File: src/rtl/serial_adder.sv
// Digit-serial adder: adds two WIDTH-bit operands DIGIT bits per clock, LSB slice first.
// Optional feature macro: SERIAL_ADDER_SUB_EN adds a 'sub' input selecting a - b.
module serial_adder #(
    parameter int unsigned WIDTH = 8,
    parameter int unsigned DIGIT = 1
) (
    input  logic             clk,
    input  logic             rst_n,
    input  logic             start,
    input  logic [WIDTH-1:0] a,
    input  logic [WIDTH-1:0] b,
    input  logic             cin,
`ifdef SERIAL_ADDER_SUB_EN
    input  logic             sub,
`endif
    output logic             busy,
    output logic             done,
    output logic [WIDTH-1:0] sum,
    output logic             cout,
    output logic             ovf
);

    localparam int unsigned NUM_DIG = WIDTH / DIGIT;
    localparam int unsigned IDX_W   = (NUM_DIG > 1) ? $clog2(NUM_DIG) : 1;

    typedef enum logic [0:0] {StIdle, StRun} state_e;

    state_e           state_q, state_d;
    logic [WIDTH-1:0] a_q, b_q;
    logic [WIDTH-1:0] sum_q, sum_d;
    logic             carry_q;
    logic             cout_q, ovf_q, done_q;
    logic [IDX_W-1:0] idx_q;

    logic [WIDTH-1:0] b_eff;
    logic             c_eff;
    logic [DIGIT-1:0] a_sl, b_sl;
    logic [DIGIT:0]   slice_sum;
    logic             msb_cin;
    logic             last_dig;

    // Operand conditioning at start: subtraction is a + ~b + 1, cin ignored.
    always_comb begin
`ifdef SERIAL_ADDER_SUB_EN
        b_eff = sub ? ~b : b;
        c_eff = sub ? 1'b1 : cin;
`else
        b_eff = b;
        c_eff = cin;
`endif
    end

    // Select the current operand slices and merge the result slice into its final position.
    always_comb begin
        a_sl  = '0;
        b_sl  = '0;
        sum_d = sum_q;
        for (int k = 0; k < NUM_DIG; k++) begin
            if (idx_q == IDX_W'(k)) begin
                a_sl = a_q[k*DIGIT +: DIGIT];
                b_sl = b_q[k*DIGIT +: DIGIT];
            end
        end
        slice_sum = {1'b0, a_sl} + {1'b0, b_sl} + {{DIGIT{1'b0}}, carry_q};
        for (int k = 0; k < NUM_DIG; k++) begin
            if (idx_q == IDX_W'(k)) begin
                sum_d[k*DIGIT +: DIGIT] = slice_sum[DIGIT-1:0];
            end
        end
        // Carry into the top bit of this slice, recovered from its sum bit.
        msb_cin  = slice_sum[DIGIT-1] ^ a_sl[DIGIT-1] ^ b_sl[DIGIT-1];
        last_dig = (idx_q == IDX_W'(NUM_DIG - 1));
    end

    // State register.
    always_ff @(posedge clk) begin
        if (!rst_n) begin
            state_q <= StIdle;
        end else begin
            state_q <= state_d;
        end
    end

    // Next-state logic; start is only looked at while idle.
    always_comb begin
        state_d = state_q;
        unique case (state_q)
            StIdle: if (start) state_d = StRun;
            StRun:  if (last_dig) state_d = StIdle;
            default: state_d = StIdle;
        endcase
    end

    // Datapath: latch operands on accept, then one slice per edge.
    always_ff @(posedge clk) begin
        if (!rst_n) begin
            a_q     <= '0;
            b_q     <= '0;
            sum_q   <= '0;
            carry_q <= 1'b0;
            cout_q  <= 1'b0;
            ovf_q   <= 1'b0;
            done_q  <= 1'b0;
            idx_q   <= '0;
        end else begin
            done_q <= 1'b0;
            unique case (state_q)
                StIdle: begin
                    if (start) begin
                        a_q     <= a;
                        b_q     <= b_eff;
                        carry_q <= c_eff;
                        idx_q   <= '0;
                    end
                end
                StRun: begin
                    sum_q   <= sum_d;
                    carry_q <= slice_sum[DIGIT];
                    idx_q   <= idx_q + 1'b1;
                    if (last_dig) begin
                        cout_q <= slice_sum[DIGIT];
                        ovf_q  <= msb_cin ^ slice_sum[DIGIT];
                        done_q <= 1'b1;
                    end
                end
                default: ;
            endcase
        end
    end

    // Outputs.
    always_comb begin
        busy = (state_q == StRun);
        done = done_q;
        sum  = sum_q;
        cout = cout_q;
        ovf  = ovf_q;
    end

endmodule

File: config.mk
export PLATFORM = ihp-sg13g2
export DESIGN_NAME = serial_adder
export DESIGN_NICKNAME = d
export VERILOG_FILES = /design/src/rtl/serial_adder.sv
export SDC_FILE = /design/constraint.sdc
export NUM_CORES = 1
export LEC_CHECK = 0
export BUFFER_PORTS_ARGS = -buffer_cell sg13g2_buf_2
export CAP_MARGIN = 20
export CELL_PAD_IN_SITES_DETAIL_PLACEMENT = 0
export CELL_PAD_IN_SITES_GLOBAL_PLACEMENT = 2
export CORE_MARGIN = 20
export CORE_UTILIZATION = 39
export DETAILED_ROUTE_END_ITERATION = 10
export PLACE_DENSITY = 0.9
export RECOVER_POWER = 50
export REMOVE_ABC_BUFFERS = 1
export SETUP_SLACK_MARGIN = 0.4
export SLEW_MARGIN = 30
export SYNTH_ARGS = -nofsm -noshare
export SYNTH_HDL_FRONTEND = slang
export SYNTH_SLANG_ARGS = --single-unit
export TNS_END_PERCENT = 5
File: constraint.sdc
create_clock -name clk -period 3.7 [get_ports clk]
set_clock_uncertainty 0.15 [all_clocks]
set_input_delay 0.555 -clock clk [delete_from_list [all_inputs] [get_ports clk]]
set_output_delay 0.555 -clock clk [all_outputs]
set_load 0.02 [all_outputs]
; Word level (Yosys, flattened, before mapping)
; Cells that the tools add are included.
[op_classes]
addsub = 3
n_mul = 0
div = 0
magnitude_cmp = 0
eq_ne = 8
shift = 0
mux = 24
bitwise = 4
n_reduce_logical = 11
[op_table]
columns = operator, count
row1 = 2-to-1 mux 1 bit, 20
row2 = AND reduction 2 bit, 10
row3 = equality test 3 bit (second input constant), 4
row4 = equality test 3 x 2 -> 1 bit (second input constant), 2
row5 = one-hot mux 3 bit (2 select lines), 1
row6 = one-hot mux 1 bit (2 select lines), 2
row7 = adder 3 x 1 -> 3 bit (second input constant), 1
row8 = equality test 3 x 1 -> 1 bit (second input constant), 1
row9 = logical NOT 3 bit, 1
row10 = 2-to-1 mux 3 bit, 1
row11 = bitwise XOR 1 bit, 3
row12 = adder 1 x 1 -> 2 bit, 1
row13 = adder 2 x 1 -> 2 bit, 1
row14 = inequality test 2 bit (second input constant), 1
row15 = inverter 1 bit, 1
[word_totals]
register_bits = 32
latch_bits = 0
ramBits = 0
rom_bits = 0
in_bits = 20
word_cells = 66
memories = 0

; Longest topological paths before layout
; Gate-level depths: netlist (run 1).
[depth]
word_depth = 14
ltp_mapped = 8
ltp_nobuf = 6

; Worst setup path after synthesis (run 1)
; OpenSTA, ideal clock, no wires.
[synth_timing]
path_type = register -> register
start = register idx_q[0]
end = register sum_q[0] (netlist: sum[0])
setup_time_ps = 131
arrival_ps = 1174
required_ps = 3419
path_slack_ps = 2245
stages_incl_launch_ff = 8
n_path_buf = 1
cell_sequence = dfrbpq_1 buf_8 mux2_1 a221oi_1 o21ai_1 xor2_1 xnor2_1 o21ai_1
[synth_via]
elab_chain_len = 11
[synth_rtl]
columns = element, line_no
row1 = from (decl), 33  ; logic [IDX_W-1:0] idx_q;
row2 = from (signal assigned), 119  ; idx_q <= idx_q + 1'b1;
row3 = logical NOT 3 bit, "59, 66"
row4 = 2-to-1 mux 1 bit (8 in series), 59  ; if (idx_q == IDX_W'(k)) begin
row5 = adder 1 x 1 -> 2 bit, 64  ; slice_sum = {1'b0, a_sl} + {1'b0, b_sl} + {{DIGIT{1'b0}}, carry_q};
row6 = adder 2 x 1 -> 2 bit, 64
row7 = to (signal assigned), 117  ; sum_q <= sum_d;
row8 = to (decl), 30  ; logic [WIDTH-1:0] sum_q, sum_d;
; Several ways; a longest one is shown, not always the timed one.
; A chain may end at the register's enable or synchronous reset.

; Worst setup path in the final report (run 1)
[layout_timing]
start = register idx_q[1]
end = register sum_q[2] (netlist: sum[2])
[layout_via]
elab_chain_len = 11
[layout_rtl]
columns = element, line_no
row1 = logical NOT 3 bit, 59
row2 = 2-to-1 mux 1 bit (8 in series), 59
row3 = adder 1 x 1 -> 2 bit, 64
row4 = adder 2 x 1 -> 2 bit, 64
; Several ways; a longest one is shown, not always the timed one.

==> impl_metrics.yaml, run 1 <==
status:
  status: "completed"
critical_path:
  crit_chain: "buf_1, mux2_1, a221oi_1, o21ai_1, xor2_1, xnor2_1, o21ai_1"
  r2r_start: "idx_q[1]"
  worstReg2RegEnd: "sum[2]"
  cp_data_arrival_time_ns: 1.76
  cp_data_required_time_ns: 3.64
  rrSetupSlack_ns: 1.88
  reg2reg_depth: 7
  max_stage_delay_ns: 0.30
  path_common_cell: "o21ai_1"
  path_class: "register to register"
  crit_path_end_kind: "register"
  cp_slowest_cell: "xnor2_1"
  start_kind: "register"
  crit_fanout: 8
final_layout:
  diodes: 0
  finalNetCount: 272
  drive_gt1_share_pct: 11.60
  syn_to_final_growth_pct: 19.45
  fillCellCount: 448
  fin_util_pct: 49.05
yosys:
  synth_top_area_cell: "dfrbpq_1"
  syn_area_mm2: 0.002967
  yosys-top-cells-area: "dfrbpq_1 53%, a21oi_1 6.4%, nand2_1 5.6%"
  netlist_top_cells_count: "32 x dfrbpq_1, 23 x nand2_1, 21 x a21oi_1"
  synth_seq_cells: 32
  synth_compound_area_share_pct: 14.13
  synthXorXnorAreaFrac_pct: 0.9786
  syn_avg_cell_area_um2: 16.67
  ys_types: 26
  yosysSeqAreaShare_pct: 52.84
  muxShareOfSynthArea_pct: 4.343
  synth-simple-area-share_pct: 21.77
  synth-main-ff-cell: "dfrbpq_1"
  yosysMostFrequentCell: "dfrbpq_1"
  yosys_warnings: 1
  synth_comb_area_leader: "simple AND/OR/NAND/NOR gates"
  synthCells: 178
  synth_top_area_share_pct: 52.84
timing:
  setup_tns_ns: 0
  worst_pin_slew_ns: 0.3289
  rsz0062_at_grt: "false"
  maxSlewViolCount: 0
  setup_viol: 0
  fin_crit_sh_pct: 49.19
  hold_viol_final: 0
  period_needed_ns: 1.820
  clock.fmax_mhz: 549.4
  drv_fanout: 0
  max-slew-margin-rel_pct: 86.88
floorplan:
  initial_utilization_pct: 41.06
  die_y_um: 127.2
  ios: 32
  die_area_mm2: 0.01618
  placement_rows: 22
  die_w_um: 127.2
  tapCellCount: 0
  core_area_mm2: 0.007225
global_routing:
  grt_max_degree: 9
  grt_pass1_wl_um: 8164
  antenna_found_initial: 0
  grt_pass1_vias: 1444
  track_usage_pct: 4.631
  overflow: 0
clock_network:
  cts_resized: 0
  htree_num_levels: 3
  cts_hold_buf: 0
  clk_latency_ns: 0.22
  cts_buffers: 9
  clockRootBuffer: "buf_4"
  postCtsSetupBuffers: 0
  cts_tree: "done"
  cts_sinks: 32
  clkTransAtPathRegs_ns: 0.04
  clk_path_buf_depth: 2
pwr:
  sw_frac_of_total_pct: 15.98
  combPwrFrac_pct: 8.0
  power_frac_clock_pct: 23.0
  ir_drop_v: 0.002001
  power_density_mw_per_mm2: 200.7
  p_leak_nw: 239.6
  p_sw_w: 0.0001136
  p_int_w: 0.0005972
  pwr-share-seq_pct: 68.9
drt:
  drt-vias-per-instance: 5.256
  dr.pass1.iters: 4
  drc: 0
  drt_iter0_drc: 58
  via_count: 1314
  totalWireLength_um: 4897
  ant_nets: 0
  wl_per_cell_um: 19.59
hold_path:
  holdPathStages: 2
  hold_path_end: "sum[5]"
  min-delay-start: "sum[5]"
  hold_class: "register to register"
place:
  place_congestion: 0.5058
  portBuffers: 31
  place_hpwl_um: 3938
run:
  drv_cap: 0
## layout by cell type, fill, tap and decap left out
cell type  instances
mux2_1             6
dfrbpq_1          32
a221oi_1           5
nor2b_1            5
inv_8              1
xor2_1             1
o21ai_1           16
nand2_1           23
nor3_1             1
and2_1             3
buf_4              9
a22oi_1            1
buf_2             17
tiehi             32
nand3_1           14
mux2_2             1
a21oi_1           21
nand2b_1          16
nand3b_1           2
inv_1              4
nor2b_2            1
nor2_1             7
or2_1              4
buf_1             27
xnor2_1            1
## critical path: cells and delay by family (launching register included)
kind	cells	cell delay (ns)
flops	1	0.25
xor+xnor	2	0.44
mux	1	0.20
buf+inv	1	0.18
compound gates	3	0.47
## through the flow
| step | cell area [um^2] | power (W) | std cells | hold WS, ns | setup WS (ns) |
|---|---|---|---|---|---|
| after floorplan | 3063 | 0.0005318 | 197 | 0.1322 | 2.059 |
| after global placement | 3438 | 0.0005528 | 241 | 0.1284 | 1.945 |
| after detailed placement | 3438 | 0.0005528 | 241 | 0.1297 | 1.899 |
| after CTS | 3569 | 0.0007186 | 250 | 0.1417 | 1.884 |
| after global routing | 3544 | 0.0007372 | 250 | 0.1561 | 1.749 |
| final | 3544 | 0.0007111 | 250 | 0.1374 | 1.880 |
## layer usage
layer   track usage [%]  wire length, um  up-vias
Metal3            7.156             2197        8
Metal4                0               13        0
Metal5                0                0        -
Metal1                -                -      744
Metal2            11.98             2686      562
## worst max-delay path by stage
stage	start	to	slack, ns	cells after the start
floorplan	start	a_q[0]	2.06	3
global placement	idx_q[1]	sum[2]	1.95	7
detailed placement	idx_q[1]	sum[5]	1.90	7
CTS	idx_q[1]	sum[5]	1.88	7
global route	idx_q[1]	sum[5]	1.75	7
finish	idx_q[1]	sum[2]	1.88	7
## area by class of cell
class | count | area, um^2 | area share, %
repair buffers | 44 | 350.2 | 9.882
inverters | 5 | 39.92 | 1.126
clock buffers | 9 | 130.6 | 3.687
flip-flops and latches | 32 | 1568 | 44.24
multi-input cells | 128 | 1223 | 34.51
tie cells | 32 | 232.2 | 6.554
## kinds of logic (layout without fill, tap and decap cells)
logic type / after synthesis / after routing
AND/OR/NAND/NOR: 76 / 76
other: 1 / 32
multiplexers: 7 / 7
AO/OA/AOI/OAI: 43 / 43
buffers and inverters: 17 / 58
XOR/XNOR: 2 / 2
flip-flops: 32 / 32
## power by group through the flow
stage,clock network [W],logic (W),registers [W]
2_1_floorplan,0,0.0000363,0.000496
3_3_place_gp,0,0.0000579,0.000495
3_5_place_dp,0,0.0000577,0.000495
4_1_cts,0.000171,0.0000579,0.000490
5_1_grt,0.000182,0.0000647,0.000491
6_report,0.000164,0.0000572,0.000490
## state kept, by name (all words and copies together) (netlist names)
register  count
done          1
a_q           8
sum           8
carry_q       1
cout          1
ovf           1
idx_q         3
busy          1
b_q           8
(Power assumes the default switching activity.)
==> inputs of run 2 (changes only) <==
Settings changed: ABC_AREA set to 1, CORE_UTILIZATION 39 to 32, PLACE_DENSITY 0.9 to 0.82.
Clock period 3.7 ns to 1.6 ns, I/O delays scaled along.
==> run 2 against run 1 <==
  * Clock power grew 140%
  * Largest cell class unchanged
  * Die area is 23% higher
  * Synthesized area grew 10%
  * Register-to-register slack worse by 1.7 ns
  * Design area up 16%
  * Critical path type unchanged
  * Combinational power increased to 3.1 times the previous value
  * Total power is 140% higher
==> impl_metrics.yaml, run 2 <==
status:
  status: "completed"
timing:
  maxSlewViolCount: 0
  rsz0062_at_grt: "true"
  clock.fmax_mhz: 728.0
  hold_viol_final: 0
  worst_pin_slew_ns: 0.2210
  fin_crit_sh_pct: 85.86
  setup_viol: 0
  drv_fanout: 0
  max-slew-margin-rel_pct: 91.19
  period_needed_ns: 1.374
  setup_tns_ns: 0
yosys:
  yosysMostFrequentCell: "dfrbpq_1"
  syn_area_mm2: 0.003270
  synthCells: 229
  synth_top_area_share_pct: 47.95
  yosys_warnings: 1
  synth_seq_cells: 32
  synth-main-ff-cell: "dfrbpq_1"
  yosysSeqAreaShare_pct: 47.95
  netlist_top_cells_count: "32 x dfrbpq_1, 28 x inv_1, 28 x nor2_1"
  ys_types: 20
  yosys-top-cells-area: "dfrbpq_1 48%, a21oi_1 7.2%, o21ai_1 6.9%"
  synth_top_area_cell: "dfrbpq_1"
  syn_avg_cell_area_um2: 14.28
place:
  place_congestion: 0.4890
  place_hpwl_um: 5280
  portBuffers: 31
pwr:
  sw_frac_of_total_pct: 18.25
  power_density_mw_per_mm2: 418.4
  combPwrFrac_pct: 10.2
  p_leak_nw: 372.3
  power_frac_clock_pct: 22.9
  pwr-share-seq_pct: 66.8
  p_int_w: 0.001403
  ir_drop_v: 0.003998
  p_sw_w: 0.0003133
  total_power_w: 0.001717
global_routing:
  grt_pass1_vias: 1780
  grt_max_degree: 9
  grt_pass1_wl_um: 10890
  track_usage_pct: 5.133
  overflow: 0
  antenna_found_initial: 0
drt:
  wl_per_cell_um: 21.16
  drt_iter0_drc: 59
  totalWireLength_um: 6855
  ant_nets: 0
  drt-vias-per-instance: 5.130
  dr.pass1.iters: 4
  via_count: 1662
  drc: 0
critical_path:
  crit_path_end_kind: "register"
  timing.critical_path.buf_inv: 1
  cp_data_required_time_ns: 1.55
  max_stage_delay_ns: 0.29
  start_kind: "register"
  crit_fanout: 7
  cp_data_arrival_time_ns: 1.33
  path_common_cell: "nand2_2"
  cp_slowest_cell: "dfrbpq_1"
  crit_chain: "nor2_2, nand3_1, nand2_2, nor2_2, nand2_2, nand2_2, nand3_1, nand2_2, buf_8, a21oi_1"
  reg2reg_depth: 10
  path_class: "register to register"
  cp_top_family: "simple AND/OR/NAND/NOR gates"
  cp_num_cells: 10
clock_network:
  clk_latency_ns: 0.23
  cts_sinks: 32
  htree_num_levels: 3
  clockRootBuffer: "buf_4"
  clkTransAtPathRegs_ns: 0.04
  cts_buffers: 9
  clk_path_buf_depth: 2
  cts_tree: "done"
floorplan:
  initial_utilization_pct: 33.00
  die_w_um: 141.1
  die_area_mm2: 0.01990
  placement_rows: 26
  ios: 32
  tapCellCount: 0
  die_y_um: 141.1
  core_area_mm2: 0.009907
final_layout:
  syn_to_final_growth_pct: 25.53
  final_cell_mix: "38 x buf_1, 32 x tiehi, 30 x dfrbpq_1"
  diodes: 0
  final_common_cell: "buf_1"
  finalNetCount: 346
  drive_gt1_share_pct: 21.30
run:
  drv_cap: 0
hold_path:
  holdPathStages: 3
  hold_class: "primary input to register"
-- run 2: cell types whose count changed after synthesis, sizes merged, moves of 6 or more --
cell,change
nor2,+27
inv,+25
nand2b,-16
nand3,+10
o21ai,+9
nor3,+8
mux2,-7
nand2,+7
a21oi,+6
-- run 2: cells by family after synthesis --
logic type             count (synthesis)  share of synthesized area, %
other                                  1                        0.2220
AND/OR/NAND/NOR                      102                         26.14
flip-flops                            32                         47.95
buffers and inverters                 40                         10.43
AO/OA/AOI/OAI                         54                         15.26
-- run 2: per-layer routing --
metal,wire length (um),GRT usage (%),up-vias
Metal3,3287,8.697,15
Metal4,88,0,0
Metal2,3478,12.25,709
Metal5,0,0,-
Metal1,-,-,938
-- run 2: final cells by class --
type / instances / area (um^2)
multi-input cells: 156 / 1419
repair buffers: 65 / 575.2
tie cells: 32 / 232.2
flip-flops and latches: 32 / 1571
fillers: 663 / 5802
inverters: 30 / 176.0
clock buffers: 9 / 130.6
-- run 2: worst paths after layout --
| check | startpoint | end | slack (ns) |
|---|---|---|---|
| setup / recovery | idx_q[1] | sum[4] | 0.23 |
| hold / removal | b[5] | b_q[5] | 0.03 |
| setup reg to reg | idx_q[1] | sum[4] | 0.23 |
| hold reg to reg | a_q[2] | a_q[2] | 0.14 |
-- run 2: power groups by stage --
stage | Clock, W | Sequential, W | Combinational, W
finish | 0.000394 | 0.00115 | 0.000176
global route | 0.000441 | 0.00115 | 0.000199
CTS | 0.000409 | 0.00115 | 0.000171
detailed placement | 0 | 0.00116 | 0.000151
global placement | 0 | 0.00116 | 0.000151
floorplan | 0 | 0.00116 | 0.0000876
-- run 2: worst register-to-register path: stages, from the launching register on --
cell and delay (ns):
dfrbpq_1 0.29, nor2_2 0.13, nand3_1 0.07, nand2_2 0.06, nor2_2 0.09, nand2_2 0.08, nand2_2 0.05, nand3_1 0.12
nand2_2 0.07, buf_8 0.09, a21oi_1 0.05
-- run 2: metrics by stage --
step	util [%]	hold WS, ns	cells	setup slack, ns	cell area (um^2)
floorplan	-	0.1148	250	0.3494	3328
global placement	37.53	0.1370	295	0.1436	3718
detailed placement	37.53	0.1349	295	0.1494	3718
CTS	40.75	0.01843	318	0.3042	4037
global route	41.43	0.01144	324	0.1239	4104
finish	41.43	0.02655	324	0.2263	4104
-- run 2: what timing repair did --
item | in CTS | in global routing
pin swaps | 11 | 12
endpoints found under the setup margin | 12 | 17
setup buffers | 14 | 6
resized for setup | 13 | 15
hold buffers | 0 | 0
==> inputs of run 3 (changes only) <==
Settings changed: HOLD_SLACK_MARGIN set to 0.08, REMOVE_ABC_BUFFERS 1 to not set.
==> run 3 against run 2 <==
  * Register-to-register slack about the same
  * Core utilization increased by 3.5 points
  * Sequential cell count unchanged
  * Combinational power increased by 6%
  * Cell count increased by 9.6%
  * Maximum frequency increased by 0.21%
  * Critical path type unchanged
  * Critical endpoint is now idx_q[1]
  * Largest power group unchanged
==> impl_metrics.yaml, run 3 (synthesis gave the netlist of run 2 again) <==
status:
  status: "completed"
hold_path:
  hold_class: "primary input to register"
global_routing:
  overflow: 0
  antenna_found_initial: 0
  grt_pass1_wl_um: 11280
  grt_pass1_vias: 1871
  track_usage_pct: 5.241
  grt_max_degree: 9
drt:
  via_count: 1777
  drt_iter0_drc: 61
  metal2_length_um: 3989
  wl_per_cell_um: 19.59
  totalWireLength_um: 6955
  drc: 0
  drt-vias-per-instance: 5.006
  dr.pass1.iters: 4
  wl_metal3_um: 2817
  metal4WireLength_um: 148
  ant_nets: 0
timing:
  max-slew-margin-rel_pct: 89.63
  maxSlewViolCount: 0
  period_needed_ns: 1.371
  worst_pin_slew_ns: 0.2599
  hold_viol_final: 0
  rsz0062_at_grt: "true"
  fin_crit_sh_pct: 85.68
  clock.fmax_mhz: 729.5
  drv_fanout: 0
  setup_viol: 0
  setup_tns_ns: 0
final_layout:
  final_common_cell: "buf_1"
  syn_to_final_growth_pct: 36.02
  drive_gt1_share_pct: 17.75
  final_cell_mix: "57 x buf_1, 32 x tiehi, 29 x dfrbpq_1"
  finalNetCount: 377
  final_area_mm2: 0.004447
  diodes: 0
clock_network:
  clk_latency_ns: 0.23
  clk_path_buf_depth: 2
  cts_buffers: 9
  cts_tree: "done"
  clockRootBuffer: "buf_4"
  cts_sinks: 32
  clkTransAtPathRegs_ns: 0.04
  htree_num_levels: 3
critical_path:
  cp_slowest_cell: "dfrbpq_2"
  max_stage_delay_ns: 0.24
  start_kind: "register"
  crit_fanout: 7
  timing.critical_path.buf_inv: 9
  cp_data_arrival_time_ns: 1.33
  path_class: "register to register"
  path_common_cell: "buf_1"
  cp_data_required_time_ns: 1.56
  crit_chain: "nand2_2, buf_1, buf_1, buf_1, buf_1, buf_1, buf_1, buf_1, buf_1, buf_1, a22oi_1, nor3_1"
  rrSetupSlack_ns: 0.23
  cp_top_family: "buffers and inverters"
  crit_path_end_kind: "register"
floorplan:
  die_w_um: 141.1
  ios: 32
  die_y_um: 141.1
  die_area_mm2: 0.01990
  tapCellCount: 0
  initial_utilization_pct: 33.00
  placement_rows: 26
  core_area_mm2: 0.009907
pwr:
  combPwrFrac_pct: 10.8
  power_frac_clock_pct: 22.7
  sw_frac_of_total_pct: 18.13
  p_sw_w: 0.0003132
  pwr-share-seq_pct: 66.5
  p_leak_nw: 356.4
  ir_drop_v: 0.003346
  p_int_w: 0.001414
  power_density_mw_per_mm2: 388.5
place:
  place_congestion: 0.4864
  portBuffers: 31
  placed_area_mm2: 0.003710
  place_hpwl_um: 5253
run:
  drv_cap: 0
run 3: changes by cell type in the layout (fill, tap and decap cells not counted), sizes merged:
cell / change
dlygate4sd3: +16
buf: +15
run 3: stage by stage:
stage,power [W],util [%],std cells,setup slack [ns],hold slack [ns]
after floorplan,0.001260,-,260,0.4178,0.1160
after global placement,0.001308,37.45,293,0.1442,0.1414
after detailed placement,0.001308,37.45,293,0.1456,0.1396
after CTS,0.001744,45.13,354,0.2845,0.08927
after global routing,0.001804,44.89,355,0.1251,0.08807
final,0.001728,44.89,355,0.2291,0.09248
run 3: repair_timing:
item / CTS / global route
setup endpoints to repair: 12 / 18
pin swaps: 14 / 0
gates resized for setup: 21 / 0
endpoints found under the hold margin: 17 / 0
setup buffers: 36 / 1
hold buffers: 16 / 0
run 3: final cells by class:
type	instances	area, um^2
sequential	32	1573
timing repair buffer	96	918.1
fill	647	5460
tie	32	232.2
inverter	30	174.2
clock buffer	9	130.6
multi-input combinational	156	1419
run 3: routing by layer:
layer | global-route usage (%) | up-vias | share of wire, %
Metal5 | 0 | - | 0
Metal4 | 0 | 0 | 2.1
Metal3 | 7.552 | 27 | 41
Metal2 | 14.28 | 750 | 57
Metal1 | - | 1000 | -
run 3: tightest hold or removal path: stages:
cell     delay, ns
buf_2         0.06
o21ai_1       0.10
a21oi_1       0.04
run 3: power groups by stage:
stage,registers (W),clock network [W],logic [W]
floorplan,0.00115,0,0.000105
global placement,0.00116,0,0.000148
detailed placement,0.00116,0,0.000148
CTS,0.00115,0.000405,0.000189
global route,0.00115,0.000442,0.000211
finish,0.00115,0.000392,0.000187
run 3: final timing paths:
kind                                from       end  cells after the start
worst max-delay path            idx_q[1]  idx_q[1]                     12
worst min-delay path                a[4]    a_q[4]                      3
worst max register to register  idx_q[1]  idx_q[1]                     12
worst min register to register    sum[7]    sum[7]                      2
